### src/rtl/pipeline_debug_ctrl_if.sv
// Debug link between the pipeline debug controller and the rest of the
// MIPS core: command port, halt/stop pair, register file debug read port
// and the valid/ready dump stream toward the UART framer.
interface pipeline_debug_ctrl_if #(
    parameter int NB_DATA  = 32,
    parameter int NB_ADDR  = 5,
    parameter int NB_CYCLE = 32
);
    logic                i_cmd_valid;
    logic [1:0]          i_cmd;
    logic                o_cmd_ready;
    logic                i_stop;
    logic                o_halt;
    logic                o_done;
    logic [NB_ADDR-1:0]  o_rf_dbg_addr;
    logic [NB_DATA-1:0]  i_rf_dbg_data;
    logic                o_dump_valid;
    logic [NB_DATA-1:0]  o_dump_data;
    logic                o_dump_last;
    logic                i_dump_ready;
    logic [NB_CYCLE-1:0] o_cycle_count;

    // Controller side
    modport master (
        input  i_cmd_valid, i_cmd, i_stop, i_rf_dbg_data, i_dump_ready,
        output o_cmd_ready, o_halt, o_done, o_rf_dbg_addr,
               o_dump_valid, o_dump_data, o_dump_last, o_cycle_count
    );

    // Pipeline / host side
    modport slave (
        output i_cmd_valid, i_cmd, i_stop, i_rf_dbg_data, i_dump_ready,
        input  o_cmd_ready, o_halt, o_done, o_rf_dbg_addr,
               o_dump_valid, o_dump_data, o_dump_last, o_cycle_count
    );
endinterface

### src/rtl/pipeline_debug_ctrl.sv
// Pipeline debug controller: run-to-halt, single-step and register dump.
// Owns the global pipeline halt, counts un-halted cycles and streams every
// register followed by the cycle count over a valid/ready link.
module pipeline_debug_ctrl #(
    parameter int NB_DATA  = 32,
    parameter int NB_ADDR  = 5,
    parameter int NB_REGS  = 32,
    parameter int NB_CYCLE = 32
) (
    input  logic                  clk,
    input  logic                  i_rst,
    pipeline_debug_ctrl_if.master dbg
);
    // Index runs 0..NB_REGS; the value NB_REGS selects the cycle-count word
    localparam int               NB_IDX   = $clog2(NB_REGS + 1);
    localparam logic [NB_IDX-1:0] LAST_IDX = NB_IDX'(NB_REGS);

    localparam logic [1:0] CMD_RUN  = 2'b01;
    localparam logic [1:0] CMD_STEP = 2'b10;
    localparam logic [1:0] CMD_DUMP = 2'b11;

    typedef enum logic [2:0] {
        IDLE,
        RUN,
        STEP,
        DONE,
        DUMP_RD,
        DUMP_TX
    } state_t;

    state_t              state, state_nx;
    logic                halt, halt_nx;
    logic                done, done_nx;
    logic                ret_done, ret_done_nx;
    logic                dump_valid, dump_valid_nx;
    logic                dump_last, dump_last_nx;
    logic [NB_DATA-1:0]  dump_data, dump_data_nx;
    logic [NB_ADDR-1:0]  rf_addr, rf_addr_nx;
    logic [NB_IDX-1:0]   index, index_nx;
    logic [NB_CYCLE-1:0] cycle_count, cycle_count_nx;
    logic                cmd_ready;
    logic                accept;

    assign cmd_ready = (state == IDLE) || (state == DONE);
    assign accept    = dbg.i_cmd_valid && cmd_ready;

    // Next-state and next-output logic for the sequencer and dump datapath
    always_comb begin
        state_nx       = state;
        halt_nx        = halt;
        done_nx        = done;
        ret_done_nx    = ret_done;
        dump_valid_nx  = dump_valid;
        dump_last_nx   = dump_last;
        dump_data_nx   = dump_data;
        index_nx       = index;
        cycle_count_nx = cycle_count;

        if (!halt && (cycle_count != '1)) begin
            cycle_count_nx = cycle_count + 1'b1;
        end

        case (state)
            IDLE: begin
                if (accept) begin
                    case (dbg.i_cmd)
                        CMD_RUN: begin
                            state_nx = RUN;
                            halt_nx  = 1'b0;
                        end
                        CMD_STEP: begin
                            state_nx = STEP;
                            halt_nx  = 1'b0;
                        end
                        CMD_DUMP: begin
                            state_nx    = DUMP_RD;
                            ret_done_nx = 1'b0;
                        end
                        default: state_nx = IDLE;
                    endcase
                end
            end
            RUN: begin
                if (dbg.i_stop) begin
                    state_nx = DONE;
                    halt_nx  = 1'b1;
                    done_nx  = 1'b1;
                end
            end
            STEP: begin
                halt_nx = 1'b1;
                if (dbg.i_stop) begin
                    state_nx = DONE;
                    done_nx  = 1'b1;
                end else begin
                    state_nx = IDLE;
                end
            end
            DONE: begin
                if (accept && (dbg.i_cmd == CMD_DUMP)) begin
                    state_nx    = DUMP_RD;
                    ret_done_nx = 1'b1;
                end
            end
            DUMP_RD: begin
                state_nx      = DUMP_TX;
                dump_valid_nx = 1'b1;
                if (index == LAST_IDX) begin
                    dump_data_nx = NB_DATA'(cycle_count);
                    dump_last_nx = 1'b1;
                end else begin
                    dump_data_nx = dbg.i_rf_dbg_data;
                    dump_last_nx = 1'b0;
                end
            end
            DUMP_TX: begin
                if (dbg.i_dump_ready) begin
                    dump_valid_nx = 1'b0;
                    if (dump_last) begin
                        index_nx     = '0;
                        dump_last_nx = 1'b0;
                        state_nx     = ret_done ? DONE : IDLE;
                    end else begin
                        index_nx = index + 1'b1;
                        state_nx = DUMP_RD;
                    end
                end
            end
            default: state_nx = IDLE;
        endcase

        rf_addr_nx = NB_ADDR'(index_nx);
    end

    // FSM state register
    always_ff @(posedge clk or posedge i_rst) begin
        if (i_rst) begin
            state <= IDLE;
        end else begin
            state <= state_nx;
        end
    end

    // Registered outputs, dump index and cycle counter
    always_ff @(posedge clk or posedge i_rst) begin
        if (i_rst) begin
            halt        <= 1'b1;
            done        <= 1'b0;
            ret_done    <= 1'b0;
            dump_valid  <= 1'b0;
            dump_last   <= 1'b0;
            dump_data   <= '0;
            rf_addr     <= '0;
            index       <= '0;
            cycle_count <= '0;
        end else begin
            halt        <= halt_nx;
            done        <= done_nx;
            ret_done    <= ret_done_nx;
            dump_valid  <= dump_valid_nx;
            dump_last   <= dump_last_nx;
            dump_data   <= dump_data_nx;
            rf_addr     <= rf_addr_nx;
            index       <= index_nx;
            cycle_count <= cycle_count_nx;
        end
    end

    assign dbg.o_cmd_ready   = cmd_ready;
    assign dbg.o_halt        = halt;
    assign dbg.o_done        = done;
    assign dbg.o_rf_dbg_addr = rf_addr;
    assign dbg.o_dump_valid  = dump_valid;
    assign dbg.o_dump_data   = dump_data;
    assign dbg.o_dump_last   = dump_last;
    assign dbg.o_cycle_count = cycle_count;
endmodule

### src/flat_wrapper.sv
// flat-port wrapper written by rule: the top's interface ports become plain ports
module pipeline_debug_ctrl_flat 
#(
    parameter int NB_DATA  = 32,
    parameter int NB_ADDR  = 5,
    parameter int NB_REGS  = 32,
    parameter int NB_CYCLE = 32
)
  (clk, i_rst, dbg_i_cmd_valid, dbg_i_cmd, dbg_i_stop, dbg_i_rf_dbg_data, dbg_i_dump_ready, dbg_o_cmd_ready, dbg_o_halt, dbg_o_done, dbg_o_rf_dbg_addr, dbg_o_dump_valid, dbg_o_dump_data, dbg_o_dump_last, dbg_o_cycle_count);
  pipeline_debug_ctrl_if #(.NB_DATA(NB_DATA), .NB_ADDR(NB_ADDR), .NB_CYCLE(NB_CYCLE)) dbg_i ();
  input  logic clk;
  input  logic i_rst;
  input wire logic [$bits(dbg_i.i_cmd_valid)-1:0] dbg_i_cmd_valid;
  input wire logic [$bits(dbg_i.i_cmd)-1:0] dbg_i_cmd;
  input wire logic [$bits(dbg_i.i_stop)-1:0] dbg_i_stop;
  input wire logic [$bits(dbg_i.i_rf_dbg_data)-1:0] dbg_i_rf_dbg_data;
  input wire logic [$bits(dbg_i.i_dump_ready)-1:0] dbg_i_dump_ready;
  output wire logic [$bits(dbg_i.o_cmd_ready)-1:0] dbg_o_cmd_ready;
  output wire logic [$bits(dbg_i.o_halt)-1:0] dbg_o_halt;
  output wire logic [$bits(dbg_i.o_done)-1:0] dbg_o_done;
  output wire logic [$bits(dbg_i.o_rf_dbg_addr)-1:0] dbg_o_rf_dbg_addr;
  output wire logic [$bits(dbg_i.o_dump_valid)-1:0] dbg_o_dump_valid;
  output wire logic [$bits(dbg_i.o_dump_data)-1:0] dbg_o_dump_data;
  output wire logic [$bits(dbg_i.o_dump_last)-1:0] dbg_o_dump_last;
  output wire logic [$bits(dbg_i.o_cycle_count)-1:0] dbg_o_cycle_count;
  assign dbg_i.i_cmd_valid = dbg_i_cmd_valid;
  assign dbg_i.i_cmd = dbg_i_cmd;
  assign dbg_i.i_stop = dbg_i_stop;
  assign dbg_i.i_rf_dbg_data = dbg_i_rf_dbg_data;
  assign dbg_i.i_dump_ready = dbg_i_dump_ready;
  assign dbg_o_cmd_ready = dbg_i.o_cmd_ready;
  assign dbg_o_halt = dbg_i.o_halt;
  assign dbg_o_done = dbg_i.o_done;
  assign dbg_o_rf_dbg_addr = dbg_i.o_rf_dbg_addr;
  assign dbg_o_dump_valid = dbg_i.o_dump_valid;
  assign dbg_o_dump_data = dbg_i.o_dump_data;
  assign dbg_o_dump_last = dbg_i.o_dump_last;
  assign dbg_o_cycle_count = dbg_i.o_cycle_count;
  pipeline_debug_ctrl #(.NB_DATA(NB_DATA), .NB_ADDR(NB_ADDR), .NB_REGS(NB_REGS), .NB_CYCLE(NB_CYCLE)) u_core (.clk(clk), .i_rst(i_rst), .dbg(dbg_i));
endmodule
### config.mk
export PLATFORM = asap7
export DESIGN_NAME = pipeline_debug_ctrl_flat
export DESIGN_NICKNAME = d
export VERILOG_FILES = /design/src/rtl/pipeline_debug_ctrl_if.sv /design/src/rtl/pipeline_debug_ctrl.sv /design/src/flat_wrapper.sv
export SDC_FILE = /design/constraint.sdc
export NUM_CORES = 1
export LEC_CHECK = 0
export BUFFER_PORTS_ARGS = -buffer_cell BUFx2_ASAP7_75t_R
export CAP_MARGIN = 20
export CORE_MARGIN = 1.2
export CORE_UTILIZATION = 50
export CORNER = BC
export DETAILED_ROUTE_END_ITERATION = 10
export PLACE_DENSITY = 0.74
export REMOVE_ABC_BUFFERS = 1
export SYNTH_ARGS = -nofsm -noshare
export SYNTH_HDL_FRONTEND = slang
export SYNTH_SLANG_ARGS = --single-unit
### constraint.sdc
# times in ps, capacitances in fF
create_clock -name clk -period 210 [get_ports clk]
set_input_delay 21 -clock clk [delete_from_list [all_inputs] [get_ports clk]]
set_output_delay 21 -clock clk [all_outputs]
set_load 5 [all_outputs]
### asap7_excerpts/config.mk
# Some lines of asap7/config.mk
# A value set with ?= is a default, which the design's own settings replace.
export DONT_USE_CELLS          = *x1p*_ASAP7* *xp*_ASAP7*
export DONT_USE_CELLS          += SDF* ICG*
export PLACE_DENSITY ?= 0.60
export MIN_ROUTING_LAYER       ?= M2
export MIN_CLK_ROUTING_LAYER   ?= M4
export MAX_ROUTING_LAYER       ?= M7
### asap7_excerpts/tech.lef
# Some lines of asap7/lef/asap7_tech_1x_201209.lef
LAYER M1
  TYPE ROUTING ;
  DIRECTION VERTICAL ;
  PITCH 0.036 ;
  WIDTH 0.018 ;
END M1
LAYER M2
  TYPE ROUTING ;
  DIRECTION HORIZONTAL ;
  WIDTH 0.018 ;
  PITCH 0.045 0.036 ;
END M2
LAYER M3
  TYPE ROUTING ;
  DIRECTION VERTICAL ;
  PITCH 0.036 ;
  WIDTH 0.018 ;
END M3
LAYER M4
  TYPE ROUTING ;
  DIRECTION HORIZONTAL ;
  PITCH 0.048 ;
  WIDTH 0.024 ;
END M4
LAYER M5
  TYPE ROUTING ;
  DIRECTION VERTICAL ;
  PITCH 0.048 ;
  WIDTH 0.024 ;
END M5
LAYER M6
  TYPE ROUTING ;
  DIRECTION HORIZONTAL ;
  PITCH 0.064 ;
  WIDTH 0.032 ;
END M6
LAYER M7
  TYPE ROUTING ;
  DIRECTION VERTICAL ;
  PITCH 0.064 ;
  WIDTH 0.032 ;
  TYPE ROUTING ;
  DIRECTION VERTICAL ;
END M7
# Some lines of asap7/lef/asap7sc7p5t_28_R_1x_220121a.lef
SITE asap7sc7p5t
  CLASS CORE ;
  SIZE 0.054 BY 0.270 ;
END asap7sc7p5t
### asap7_excerpts/setRC.tcl
# Some lines of asap7/setRC.tcl
# kohm/um and fF/um, for estimates until the routed wires are extracted.
set_layer_rc -layer M2 -resistance 4.62311E-02 -capacitance 1.84542E-01
set_layer_rc -layer M3 -resistance 3.63251E-02 -capacitance 1.53955E-01
set_layer_rc -layer M4 -resistance 2.03083E-02 -capacitance 1.89434E-01
set_layer_rc -layer M5 -resistance 1.93005E-02 -capacitance 1.71593E-01
set_layer_rc -layer M6 -resistance 1.18619E-02 -capacitance 1.76146E-01
set_layer_rc -layer M7 -resistance 1.25311E-02 -capacitance 1.47030E-01
set_wire_rc -signal -resistance 3.23151E-02 -capacitance 1.73323E-01
set_wire_rc -clock -resistance 5.13971E-02 -capacitance 1.44549E-01
### asap7_excerpts/cells.lib
/* Parts of the Liberty data used for synthesis and timing (excerpt, values as in the source). It
   holds, for a selection of cell families, the type with the most total area after synthesis of the
   first run. It also covers part of the worst setup path after layout of the first run. Some of
   that path's arcs have their delay table, with only the index points near the path's slews and
   loads. Further tables are examples, with their first few index points only. All files have the
   units and conditions of the first. Everything else is left out. */
/* asap7/lib/NLDM/asap7sc7p5t_AO_RVT_FF_nldm_211120.lib.gz */
library (asap7sc7p5t_AO_RVT_FF_nldm_211120) {
  delay_model : table_lookup;
  capacitive_load_unit (1,ff);
  leakage_power_unit : "1pW";
  time_unit : "1ps";
  voltage_unit : "1V";
  nom_temperature : 0;
  nom_voltage : 0.77;
  operating_conditions (PVT_0P77V_0C) {
    process : 1;
    temperature : 0;
    voltage : 0.77;
  }
  cell (AOI21x1_ASAP7_75t_R) {
    area : 0.11664;
    leakage_power () {
      value : 80.7926;
    }
    pin (Y) {
      direction : output;
      function : "(!A1 * !B) + (!A2 * !B)";
      max_capacitance : 23.04;
    }
    pin (A1) {
      direction : input;
      capacitance : 1.23979;
    }
    pin (A2) {
      direction : input;
      capacitance : 1.08977;
    }
    pin (B) {
      direction : input;
      capacitance : 1.24162;
    }
  }
}
/* asap7/lib/NLDM/asap7sc7p5t_INVBUF_RVT_FF_nldm_220122.lib.gz */
library (asap7sc7p5t_INVBUF_RVT_FF_nldm_211120) {
  lu_table_template (delay_template_7x7_x1) {
    variable_1 : input_net_transition;
    variable_2 : total_output_net_capacitance;
  }
  cell (BUFx3_ASAP7_75t_R) {
    area : 0.08748;
    pin (Y) {
      direction : output;
      function : "A";
      max_capacitance : 92.16;
      timing () {
        related_pin : "A";
        timing_sense : positive_unate;
        timing_type : combinational;
        cell_fall (delay_template_7x7_x1) {
          index_1 ("10, 20");
          index_2 ("1.44, 2.88, 5.76");
          values ( \
            "13.7892, 15.4008, 18.1104", \
            "16.8735, 18.4813, 21.196" \
          );
        }
      }
    }
    pin (A) {
      direction : input;
      capacitance : 0.693513;
    }
  }
}
/* asap7/lib/NLDM/asap7sc7p5t_OA_RVT_FF_nldm_211120.lib.gz */
library (asap7sc7p5t_OA_RVT_FF_nldm_211120) {
  cell (OA211x2_ASAP7_75t_R) {
    area : 0.11664;
    leakage_power () {
      value : 109.87;
    }
    pin (Y) {
      direction : output;
      function : "(A1 * B * C) + (A2 * B * C)";
      max_capacitance : 92.16;
    }
    pin (A1) {
      direction : input;
      capacitance : 0.541166;
    }
    pin (A2) {
      direction : input;
      capacitance : 0.570419;
    }
    pin (B) {
      direction : input;
      capacitance : 0.437017;
    }
    pin (C) {
      direction : input;
      capacitance : 0.447261;
    }
  }
}
/* asap7/lib/NLDM/asap7sc7p5t_SIMPLE_RVT_FF_nldm_211120.lib.gz */
library (asap7sc7p5t_SIMPLE_RVT_FF_nldm_250407) {
  lu_table_template (delay_template_7x7) {
    variable_1 : input_net_transition;
    variable_2 : total_output_net_capacitance;
  }
  power_lut_template (power_template_7x7) {
    variable_1 : input_transition_time;
    variable_2 : total_output_net_capacitance;
  }
  cell (OR5x1_ASAP7_75t_R) {
    area : 0.11664;
    pin (Y) {
      direction : output;
      function : "(A) + (B) + (C) + (D) + (E)";
      max_capacitance : 46.08;
      timing () {
        related_pin : "D";
        timing_sense : positive_unate;
        timing_type : combinational;
        cell_fall (delay_template_7x7) {
          index_1 ("10, 20, 40");
          index_2 ("1.44, 2.88, 5.76");
          values ( \
            "35.1254, 40.2692, 48.7728", \
            "36.7786, 41.9195, 50.4247", \
            "39.5975, 44.7668, 53.2798" \
          );
        }
      }
    }
    pin (A) {
      direction : input;
      capacitance : 0.56734;
    }
    pin (B) {
      direction : input;
      capacitance : 0.522478;
    }
    pin (C) {
      direction : input;
      capacitance : 0.520474;
    }
    pin (D) {
      direction : input;
      capacitance : 0.52088;
    }
    pin (E) {
      direction : input;
      capacitance : 0.561649;
    }
  }
  cell (XNOR2x2_ASAP7_75t_R) {
    area : 0.16038;
    cell_leakage_power : 154.365;
    leakage_power () {
      value : 154.365;
    }
    pin (Y) {
      direction : output;
      function : "(A * B) + (!A * !B)";
      max_capacitance : 92.16;
      timing () {
        related_pin : "B";
        timing_sense : non_unate;
        timing_type : combinational;
        cell_rise (delay_template_7x7) {
          index_1 ("10, 20");
          index_2 ("1.44, 2.88");
          values ( \
            "21.748, 24.0141", \
            "24.3823, 26.647" \
          );
        }
      }
      internal_power () {
        related_pin : "B";
        rise_power (power_template_7x7) {
          index_1 ("5, 10");
          index_2 ("1.44, 2.88");
          values ( \
            "1.28126, 1.30148", \
            "1.26902, 1.28803" \
          );
        }
      }
    }
    pin (A) {
      direction : input;
      capacitance : 1.08224;
    }
    pin (B) {
      direction : input;
      capacitance : 1.01434;
    }
  }
}
/* asap7/lib/NLDM/asap7sc7p5t_SEQ_RVT_FF_nldm_220123.lib */
library (asap7sc7p5t_SEQ_RVT_FF_nldm_220123) {
  lu_table_template (delay_template_7x7) {
    variable_1 : input_net_transition;
    variable_2 : total_output_net_capacitance;
  }
  power_lut_template (passive_power_template_7x1) {
    variable_1 : input_transition_time;
  }
  cell (DFFASRHQNx1_ASAP7_75t_R) {
    area : 0.37908;
    leakage_power () {
      value : 190.671;
    }
    pin (QN) {
      direction : output;
      function : "IQN";
      max_capacitance : 46.08;
      timing () {
        related_pin : "CLK";
        timing_sense : non_unate;
        timing_type : rising_edge;
        cell_fall (delay_template_7x7) {
          index_1 ("5, 10, 20");
          index_2 ("0.72, 1.44, 2.88");
          values ( \
            "36.5224, 40.4407, 46.7566", \
            "38.0546, 41.9779, 48.2945", \
            "40.8568, 44.7739, 51.0991" \
          );
        }
      }
    }
    pin (CLK) {
      direction : input;
      capacitance : 0.503152;
      internal_power () {
        when : "(!D * !RESETN * !SETN * !QN)";
        rise_power (passive_power_template_7x1) {
          index_1 ("5, 10");
          values ( \
            "0.3345, 0.32966" \
          );
        }
      }
    }
    pin (D) {
      direction : input;
      capacitance : 0.623429;
    }
    pin (RESETN) {
      direction : input;
      capacitance : 0.802909;
    }
    pin (SETN) {
      direction : input;
      capacitance : 1.16446;
    }
    ff (IQN,IQNN) {
      clear : "!SETN";
      clocked_on : "CLK";
      next_state : "!D";
      preset : "!RESETN";
    }
  }
}
The excerpt's cells in the synthesized netlist of the first run:

Instances and area
* DFFASRHQNx1: count 78, total area 29.568 µm²
* XNOR2x2: count 27, total area 4.330 µm²
* OA211x2: count 35, total area 4.082 µm²
* AOI21x1: count 34, total area 3.966 µm²
* OR5x1: count 9, total area 1.050 µm²
* other types (27): count 267, total area 21.141 µm²
* all cells: count 450, total area 64.137 µm²

Slew, load and delay along the final worst setup path of the first run:

Extracted parasitics: loads include the wires, and delays are computed at the effective capacitance, not at the whole load.

* path kind: register to register
* launch clock arrival: 46.0 ps

Arc by arc
* DFFASRHQNx1: timing arc CLK to QN, edge in and out rise to fall, input wire delay 0.0 ps, slew at the input 16.0 ps, fanout 2, load capacitance 1.42 fF, arc delay 43.5 ps
* OR5x1: timing arc D to Y, edge in and out fall to fall, input wire delay 0.1 ps, slew at the input 18.9 ps, fanout 4, load capacitance 3.10 fF, arc delay 42.2 ps
* OR3x2: timing arc C to Y, edge in and out fall to fall, input wire delay 0.5 ps, slew at the input 24.4 ps, fanout 3, load capacitance 2.81 fF, arc delay 30.3 ps
* BUFx3: timing arc A to Y, edge in and out fall to fall, input wire delay 0.2 ps, slew at the input 14.4 ps, fanout 2, load capacitance 1.55 fF, arc delay 15.2 ps
* OR3x4: timing arc C to Y, edge in and out fall to fall, input wire delay 0.1 ps, slew at the input 6.2 ps, fanout 2, load capacitance 1.54 fF, arc delay 32.8 ps
* OR3x1: timing arc A to Y, edge in and out fall to fall, input wire delay 0.1 ps, slew at the input 12.1 ps, fanout 1, load capacitance 1.21 fF, arc delay 21.5 ps
* XNOR2x2: timing arc B to Y, edge in and out fall to rise, input wire delay 0.2 ps, slew at the input 11.1 ps, fanout 1, load capacitance 0.77 fF, arc delay 21.0 ps

* arrival: 253.8 ps
* required time: 244.6 ps
* path slack: -9.2 ps

==> results of run 1 <==
-- layout make-up --
class | instances | area (sq um)
tie | 78 | 3.41
multi-input combinational | 261 | 29.3
inverter | 83 | 3.66
clock inverter | 2 | 0.160
tap | 82 | 2.39
timing repair buffer | 202 | 15.8
sequential | 78 | 29.6
clock buffer | 13 | 1.68
fill | 684 | 38.4
-- cells in the final DEF, fill, tap and decap left out, types with 3 or more instances in the layout --
master / instances
BUFx2: 137
INVx1: 81
DFFASRHQNx1: 78
TIEHIx1: 78
BUFx3: 63
NAND2x1: 38
OA211x2: 35
AOI21x1: 34
XNOR2x2: 27
OR3x1: 23
OR4x1: 20
NOR2x1: 10
OR2x2: 9
BUFx4: 9
OR5x1: 8
OAI21x1: 8
AND3x1: 6
AND2x2: 6
AND4x1: 5
AO21x1: 4
OA21x2: 4
AO22x1: 3
BUFx8: 3
-- routing by layer --
metal  GRT usage  wire length (um)  up-vias
M1             -                 -     1946
M6             0                 0        0
M3         0.189               735      374
M2         0.212               528     2849
M5        0.0346                57        0
M4        0.0255               140       71
M7             0                 0        -
-- cell usage after synthesis --
master       instances  area (sq um)
AND2x2               6         0.525
AND3x1               6         0.525
AND4x1               5         0.510
AND5x1               2         0.233
AO21x1               4         0.350
AO22x1               3         0.394
AO31x2               1         0.233
AO32x1               1         0.117
AOI21x1             34          3.97
BUFx2               28          2.04
DFFASRHQNx1         78          29.6
INVx1               82          3.59
INVx2                1        0.0583
NAND2x1             38          3.32
NAND3x1              2         0.321
NOR2x1              11         0.962
NOR3x1               3         0.481
OA211x2             35          4.08
OA21x2               4         0.408
OAI21x1              8         0.933
OAI22x1              2         0.292
OR2x2                9         0.787
OR3x1               23          2.01
OR3x2                1         0.102
OR3x4                1         0.131
OR4x1               20          2.04
OR4x2                2         0.233
OR5x1                9          1.05
TIEHIx1              1        0.0437
XNOR2x1              1         0.175
XNOR2x2             27          4.33
XOR2x2               2         0.321
-- power by group --
part | total (mW) | internal (mW) | switching [mW]
clock network | 0.394 | 0.203 | 0.190
logic | 1.25 | 0.537 | 0.708
registers | 0.877 | 0.732 | 0.146
-- stage by stage --
| step | setup TNS [ps] | util | setup slack [ps] |
|---|---|---|---|
| after CTS | -35.1 | 0.676 | -8.70 |
| after global placement | -24.3 | 0.650 | -6.06 |
| after detailed placement | -42.3 | 0.650 | -7.70 |
| after global routing | -111 | 0.691 | -12.4 |
| after floorplan | -4201 | - | -123 |
| final | -49.8 | 0.691 | -9.19 |
-- sequential cells by signal (all words and copies together) (netlist names) --
name / flops
u_core.dbg.o_halt: 1
u_core.dbg.o_dump_data: 32
u_core.dbg.o_dump_valid: 1
u_core.index: 6
u_core.dbg.o_done: 1
u_core.state: 3
u_core.dbg.o_cycle_count: 32
u_core.ret_done: 1
u_core.dbg.o_dump_last: 1
-- repair_timing --
item	CTS	global route
hold endpoints to repair	28	11
setup endpoints to repair	15	40
gates resized for setup	1	1
cloned	0	1
pin swaps	16	13
setup buffers	3	9
hold buffers	14	11
-- cells by family (layout without fill, tap and decap cells) --
family,Yosys count,count (layout),synth area share
AOI/OAI and AO/OA,92,93,0.168
xor gates and xnor gates,30,30,0.0752
buffers and inverters,111,300,0.0887
DFF,78,78,0.461
other,1,78,0.000682
and+or+nand+nor,138,138,0.206
-- worst max-delay path by stage --
stage	depth (start not counted)	endpoint	from
3_5_place_dp	5	u_core.dbg.o_cycle_count[31]	u_core.dbg.o_cycle_count[4]
4_1_cts	6	u_core.dbg.o_cycle_count[9]	u_core.dbg.o_cycle_count[3]
6_report	6	u_core.dbg.o_cycle_count[9]	u_core.dbg.o_cycle_count[3]
2_1_floorplan	4	u_core.dbg.o_dump_data[0]	u_core.index[2]
5_1_grt	6	u_core.dbg.o_cycle_count[18]	u_core.dbg.o_cycle_count[3]
3_3_place_gp	5	u_core.dbg.o_cycle_count[31]	u_core.dbg.o_cycle_count[4]
-- critical path, stage by stage, from the launching register on --
cell and delay (ps):
DFFASRHQNx1 44, OR5x1 42, OR3x2 30, BUFx3 15, OR3x4 33, OR3x1 21, XNOR2x2 21
==> results.md, run 1 <==
* Reg-to-Reg End: u_core.dbg.o_cycle_count[9]
* Syn Area/Cell at ~0.14 sq um
* Worst-case clock skew at approximately 3.6 ps
* Fin. Hold Viols at 0
* Post-route insts no fill at 799
* Period utilization at 1.04
* Iter 0 DRT Violations at 97
* H-tree depth at 3
* Final Setup Violations at 11
* Startpoint types: flop
* Io pins at 113
* Layout area overhead at 34.0%
* Netlist cell types at 32
* Clock buffer depth at 2
* Die Ht at 13.7 um
* # diodes at 0
* CTS clock-pin slew for the worst setup and hold paths at 17 ps
* Min Clock Period, post-route at ~220 ps
* Placer's final routability congestion estimate at 0.550
* CTS tree: done
* Fin. max-slew vios at 0
* Post-route cell area at between 80 and 90 sq um
* PwrDens at 29300 nW/um^2
* ANT nets after route at 0
* Total core area at between 100 and 150 sq um
* Tot GR Track Use at 0.0941
* Measured slew at the worst slew-check pin at 72.9 ps
* Worst reg2reg setup slack at -9 ps
* Critical Path Fanout Max at 4
* Hold Worst Slack at approximately 1.5 ps
* Register area share after synthesis at 0.461
* Failing checks: setup timing
* Worst r2r src: u_core.dbg.o_cycle_count[3]
* Slew headroom at 0.772
* Global-route wire length before repair at around 2400 um
* Synthesized area at around 64 sq um
* Vias after detailed routing at between 5000 and 6000
* Drt wl/cell at 1.83 um
* Ys Warns at 1
* Dpl cell area at roughly 80 sq um
* Total Wirelength at about 1500 um
* Max_cap viols at 0
* Crit path arrival time at 254 ps
* Initial Utilization at 0.516
* Gr ovfl total at 0
* Clock sink count at 78
* Fmax at roughly 4.6 GHz
* Share of layout cells above drive strength 1 at 0.434
* Die footprint at 188 sq um
* Final #Nets at 752
* CTS Buf Count at 9
* Total power at 2.52 mW
* RSZ-0062 raised after global routing: true
* Worst Setup End Kind: flop
* FP Rows at 41
* Pleak at between 40 and 50 nW
* Setup Crit Path Kind: flop to flop
* CTS Root Cell: BUFx4
* Hold path cells at 4
* Worst IR Drop VDD at 14900 uV
* Critical Path RT at roughly 240 ps
* Hold Crit Start: dbg_i_rf_dbg_data[25]
* Hold Crit Class: input pin to flop
* Detail Placement HPWL at 1100 um
* Vias in the first global route at 4801
* Number of remaining DRC errors at 0
* Register-to-Register Path Depth at 6
* Gate Count Post-Synth at 450
* Synth Register Bits at 78
* Router iterations before antenna repair at 3
* Status: complete, but fails checks
* Endpoint, Worst Hold: u_core.dbg.o_dump_data[25]
* Largest net degree at the start of global routing at 38
* Final worst slack at -9.19 ps
* Die Wd at 13.7 um
* Inst Count DP at 746
* PortBufs at about 110
* Clock latency on the worst-skew pair at around 48 ps
* Vias/cell at between 6 and 7
Power figures use the tool's default switching activity.
==> run 2: changes to the inputs <==
- clock period: 210 -> 180 ps (I/O delays scaled with it)
==> run 2 against run 1 <==
- final cell count grew 7.9%
- die area unchanged
- worst hold slack better by 3.5 ps
- final area grew 9.8%
- the flow still finishes with violations (setup timing)
- clock skew about the same
- wire length rose by 9.7%
- critical path depth did not move
==> results.md, run 2 (synthesized netlist as in run 1, its figures left out) <==
* Status: complete, but fails checks
* Failing checks: setup timing
* Tot GR Track Use at 0.102 (+0.00836)
* Final Setup Violations at 65 (+54)
* Slew headroom at 0.795 (+0.0227)
* Worst IR Drop VDD at 15700 uV (+5.3%)
* Pleak at 61.2 nW (+28%)
* FP Rows at 41 (unchanged)
* Hold Worst Slack at 5.08 ps (+3.54 ps)
* Clock latency on the worst-skew pair at 47 ps (about the same)
* Final #Nets at 816 (+8.5%)
* Router iterations before antenna repair at 4 (+1)
* Setup Crit Path Kind: flop to flop
* Length of routed wiring on M2 at 548 um (+3.8%)
* CTS tree: done
* Initial Utilization at 0.516 (unchanged)
* Post-route cell area at 94.4 sq um (+9.8%)
* Startpoint types: flop
* Clock buffer depth at 2 (unchanged)
* Die Ht at 13.7 um (unchanged)
* Measured slew at the worst slew-check pin at 65.6 ps (-7.26 ps)
* Commonest non-fill, non-tap cell in the layout: BUFx2
* Largest net degree at the start of global routing at 21 (-45%)
* Net switching share of the total power at 0.414 (-0.00115)
* Hold Crit Class: input pin to asynchronous set/reset pin
* Worst-case clock skew at 3.62 ps (+0.00451 ps)
* RSZ-0062 raised after global routing: true
* Placer's final routability congestion estimate at 0.556 (+1.1%)
* Detail Placement HPWL at 1130 um (+2.2%)
* ANT nets after route at 0 (unchanged)
* H-tree depth at 3 (unchanged)
* Iter 0 DRT Violations at 102 (+5.2%)
* Total Wirelength at 1600 um (+9.7%)
* Critical Path Fanout Max at 7 (+3)
* CTS Root Cell: BUFx4
* PwrDens at 31900 nW/um^2 (+8.9%)
* Fin. Hold Viols at 0 (unchanged)
* Worst Setup End Kind: flop
* Portion of total power attributed to sequential cells at 0.337 (-0.012)
* Io pins at 113 (unchanged)
* Share of layout cells above drive strength 1 at 0.501 (+0.0675)
* Dpl cell area at 84.2 sq um (+4.2%)
* Vias after detailed routing at 5523 (+5.4%)
* Min Clock Period, post-route at 222 ps (+2.33 ps)
* Period utilization at 1.23 (+0.187)
* M3 WL at 829 um (+13%)
* CTS Buf Count at 9 (unchanged)
* Vias in the first global route at 5243 (+9.2%)
* Fin. max-slew vios at 0 (unchanged)
* Logic pwr share at 0.531 (+0.036)
* CTS clock-pin slew for the worst setup and hold paths at 17 ps (about the same)
* Internal at 1.76 mW (+20%)
* Drt wl/cell at 1.86 um (+1.7%)
* DR WL M4 at 153 um (+9.3%)
* Worst reg2reg setup slack at -42 ps (-32 ps)
* Total core area at 124 sq um (unchanged)
* Final worst slack at -41.5 ps (-32.3 ps)
* Clock sink count at 78 (unchanged)
* PortBufs at 112 (unchanged)
* Die footprint at 188 sq um (unchanged)
* Total power at 3.01 mW (+20%)
* Commonest cells after routing, fill and taps aside: 149 x BUFx2, 92 x BUFx3, 80 x INVx1
* Vias/cell at 6.41 (-2.3%)
* Gr ovfl total at 0 (unchanged)
* Crit path arrival time at 255 ps (about the same)
* Layout area overhead at 47.1%
* Number of remaining DRC errors at 0 (unchanged)
* Clock power frac at 0.132 (-0.024)
* Psw at 1.25 mW (+19%)
* # diodes at 0 (unchanged)
* Critical Path RT at 213 ps (-31 ps)
* Global-route wire length before repair at 2540 um (+7.5%)
* Max_cap viols at 0 (unchanged)
* Die Wd at 13.7 um (unchanged)
* Fmax at 4.51 GHz (-1.1%)
run 2: path summary, 6_finish.rpt:
path                                        startpoint                            to  cells after the start
setup / recovery           u_core.dbg.o_cycle_count[4]  u_core.dbg.o_cycle_count[17]                      6
hold / removal                                   i_rst    u_core.dbg.o_dump_data[16]                      4
setup reg to reg           u_core.dbg.o_cycle_count[4]  u_core.dbg.o_cycle_count[17]                      6
hold reg to reg                      u_core.dbg.o_done             u_core.dbg.o_done                      1
max in group asynchronous                        i_rst               u_core.index[4]                      5
min in group clk                      dbg_i_dump_ready               u_core.state[2]                      4
run 2: cell type report:
cell class	instances	area, sq um
fill	586	30.0
inverter	83	3.67
tie	78	3.41
tap	82	2.39
clock buffer	13	1.41
clock inverter	1	0.0729
timing repair buffer	266	23.5
multi-input combinational	261	30.4
sequential	78	29.6
run 2: layer usage:
metal	share of wire	track usage
M7	0	0
M6	0	0
M5	0.044	0.0368
M4	0.095	0.0277
M3	0.52	0.217
M2	0.34	0.218
run 2: power by group through the flow:
stage / registers (mW) / logic (mW) / clock network [mW]
2_1_floorplan: 1.06 / 0.958 / 0
4_1_cts: 1.01 / 1.58 / 0.401
3_5_place_dp: 1.03 / 1.48 / 0
5_1_grt: 1.02 / 1.66 / 0.418
3_3_place_gp: 1.02 / 1.47 / 0
6_report: 1.01 / 1.60 / 0.398
run 2: through the flow:
step,setup TNS (ps),instances,setup slack (ps),utilization
6_report,-1221,862,-41.5,0.759
2_1_floorplan,-6174,499,-153,-
3_3_place_gp,-838,781,-36.2,0.677
3_5_place_dp,-953,781,-38.7,0.677
4_1_cts,-1099,858,-40.2,0.749
5_1_grt,-1482,862,-45.8,0.759
run 2: what timing repair did:
item                                   CTS  global route
endpoints found under the hold margin   49             0
setup buffers                           18             7
setup endpoints to repair               71            76
hold buffers                            38             0
pin swaps                               51            42
cloned                                   7             1
gates resized for setup                 45            22
run 2: worst max-delay path: stages, from the launching register on:
cell and delay, ps:
DFFASRHQNx1 44, OR5x1 44, BUFx3 22, OR3x1 22, OR2x2 25, OR4x1 29
XNOR2x2 22
==> run 3: changes to the inputs <==
- CORE_ASPECT_RATIO: not set -> 1.4
- MAX_ROUTING_LAYER: not set -> M5
==> run 3 against run 2 <==
- the flow still finishes with violations (setup timing)
- register-to-register slack is essentially flat
- first-iteration DRC count grew 52%
- combinational power grew 7%
- power grew 5.8%
- sequential cell count is the same
- utilization grew 0.34 points
- count of clock-buffer cells in the layout grew 1
- non-clock buffer count grew 8
- clock skew shrank 0.32 ps
- sequential share of layout area shrank 0.49 points
- critical path type unchanged
==> results.md, run 3 (synthesized netlist as in run 1, its figures left out) <==
* Largest net degree at the start of global routing at 25 (+19%)
* Final Setup Violations at 73 (+12%)
* Drt wl/cell at 1.92 um (+3.5%)
* Layout area overhead at 49.5%
* Pleak at 61.9 nW (+1.2%)
* Total Wirelength at 1710 um (+6.6%)
* Status: complete, but fails checks
* Commonest non-fill, non-tap cell in the layout: BUFx2
* Detail Placement HPWL at 1170 um (+3.8%)
* CTS Buf Count at 9 (unchanged)
* Post-route cell area at 95.9 sq um (+1.6%)
* Crit path arrival time at 257 ps (+2 ps)
* Vias after detailed routing at 5630 (+1.9%)
* Worst Setup End Kind: flop
* Worst reg2reg setup slack at -42 ps (about the same)
* Placer's final routability congestion estimate at 0.643 (+16%)
* Failing checks: setup timing
* Clock sink count at 78 (unchanged)
* Commonest cells after routing, fill and taps aside: 145 x BUFx2, 96 x BUFx3, 78 x DFFASRHQNx1, 78 x TIEHIx1, 77 x INVx1
* H-tree depth at 3 (unchanged)
* FP Rows at 49 (+20%)
* Total power at 3.19 mW (+5.8%)
* FILL cells at 600 (+2.4%)
* Dpl cell area at 84.2 sq um (+0.10%)
* Tot GR Track Use at 0.138 (+0.0357)
* Hold path cells at 4
* Final worst slack at -41.9 ps (-0.369 ps)
* Min Clock Period, post-route at 222 ps (+0.369 ps)
* Startpoint types: flop
* Die Ht at 15.8 um (+15%)
* Clock buffer depth at 2 (unchanged)
* Reg-to-Reg End: u_core.dbg.o_cycle_count[9]
* Fin. Hold Viols at 0 (unchanged)
* Measured slew at the worst slew-check pin at 87.8 ps (+22.2 ps)
* CTS clock-pin slew for the worst setup and hold paths at 19 ps (+2 ps)
* Fmax at 4.51 GHz (-0.17%)
* Initial Utilization at 0.510 (-0.00574)
* Fin. max-slew vios at 0 (unchanged)
* Share of layout cells above drive strength 1 at 0.499 (-0.00255)
* Max_cap viols at 0 (unchanged)
* PortBufs at 112 (unchanged)
* PwrDens at 33200 nW/um^2 (+4.2%)
* Hold Crit Start: dbg_i_dump_ready
* Worst IR Drop VDD at 9540 uV (-39%)
* Vias in the first global route at 5426 (+3.5%)
* Vias/cell at 6.34 (-1.0%)
* Clock latency on the worst-skew pair at 48 ps (about the same)
* Number of remaining DRC errors at 0 (unchanged)
* Io pins at 113 (unchanged)
* Die footprint at 189 sq um (+0.42%)
* Register-to-Register Path Depth at 6 (unchanged)
* CTS Root Cell: BUFx4
* Worst-case clock skew at 3.30 ps (-0.320 ps)
* Iter 0 DRT Violations at 155 (+52%)
* Gr ovfl total at 0 (unchanged)
* Setup Crit Path Kind: flop to flop
* Critical Path Fanout Max at 5 (-2)
* Critical Path RT at 215 ps (+2 ps)
* Final #Nets at 824 (+0.98%)
* Global-route wire length before repair at 2620 um (+3.2%)
* ANT nets after route at 0 (unchanged)
* CP Launch Point: u_core.dbg.o_cycle_count[3]
* RSZ-0062 raised after global routing: true
* CTS tree: done
* Total core area at 126 sq um (+1.1%)
* Hold Worst Slack at 3.66 ps (-1.42 ps)
* Period utilization at 1.23 (+0.00205)
* Hold Crit Class: input pin to flop
* Worst r2r src: u_core.dbg.o_cycle_count[3]
* # diodes at 0 (unchanged)
* Router iterations before antenna repair at 4 (unchanged)
* Endpoint, Worst Hold: u_core.state[2]
* Die Wd at 12.0 um (-13%)
* Slew headroom at 0.726 (-0.0694)
==> run 3: critical path: stages (launching register included) <==
cell and delay, ps:
DFFASRHQNx1 45, OR5x1 45, OR3x2 30, BUFx3 15, OR3x4 31, OR3x1 21, XNOR2x2 21
==> run 3: stage by stage <==
| step | TNS (ps) | utilization | cells | setup WS, ps |
|---|---|---|---|---|
| 6_report | -1196 | 0.762 | 888 | -41.9 |
| 5_1_grt | -1390 | 0.762 | 888 | -43.8 |
| 4_1_cts | -1101 | 0.742 | 875 | -41.6 |
| 3_5_place_dp | -1177 | 0.670 | 792 | -42.9 |
| 3_3_place_gp | -969 | 0.670 | 792 | -40.8 |
| 2_1_floorplan | -6174 | - | 499 | -153 |
==> run 3: what timing repair did <==
| item | CTS | global route |
|---|---|---|
| setup endpoints to repair | 72 | 78 |
| gates cloned | 7 | 4 |
| hold buffers | 38 | 0 |
| endpoints found under the hold margin | 52 | 0 |
| pin swaps | 61 | 58 |
| resized for setup | 40 | 37 |
| setup buffers | 23 | 12 |
==> run 3: layer usage <==
layer | part of all wire | wire (um) | global-route usage
M6 | 0 | 0 | -
M4 | 0.091 | 155 | 0.0257
M2 | 0.31 | 533 | 0.209
M3 | 0.56 | 952 | 0.244
M7 | 0 | 0 | -
M5 | 0.040 | 69 | 0.0325
==> run 3: layout make-up <==
cell class | instances | area (sq um) | area share
multi-input cells | 261 | 29.8 | 0.311
flip-flops and latches | 78 | 29.6 | 0.308
repair buffers | 274 | 24.6 | 0.256
inverters | 83 | 3.78 | 0.0394
tie cells | 78 | 3.41 | 0.0356
well taps | 98 | 2.86 | 0.0298
clock buffers | 14 | 1.75 | 0.0183
clock inverters | 2 | 0.146 | 0.00152
==> run 3: worst max path at each step <==
| stage | endpoint | depth (start not counted) |
|---|---|---|
| 2_1_floorplan | u_core.dbg.o_dump_data[0] | 4 |
| 3_3_place_gp | u_core.dbg.o_cycle_count[31] | 5 |
| 3_5_place_dp | u_core.dbg.o_cycle_count[31] | 5 |
| 4_1_cts | u_core.dbg.o_cycle_count[9] | 6 |
| 5_1_grt | u_core.dbg.o_cycle_count[9] | 6 |
| 6_report | u_core.dbg.o_cycle_count[9] | 6 |
==> run 3: power breakdown <==
group	leakage [nW]	switching, mW	internal (mW)
Clock	1.51	0.228	0.244
Combinational	51.6	0.912	0.793
Sequential	8.82	0.155	0.853
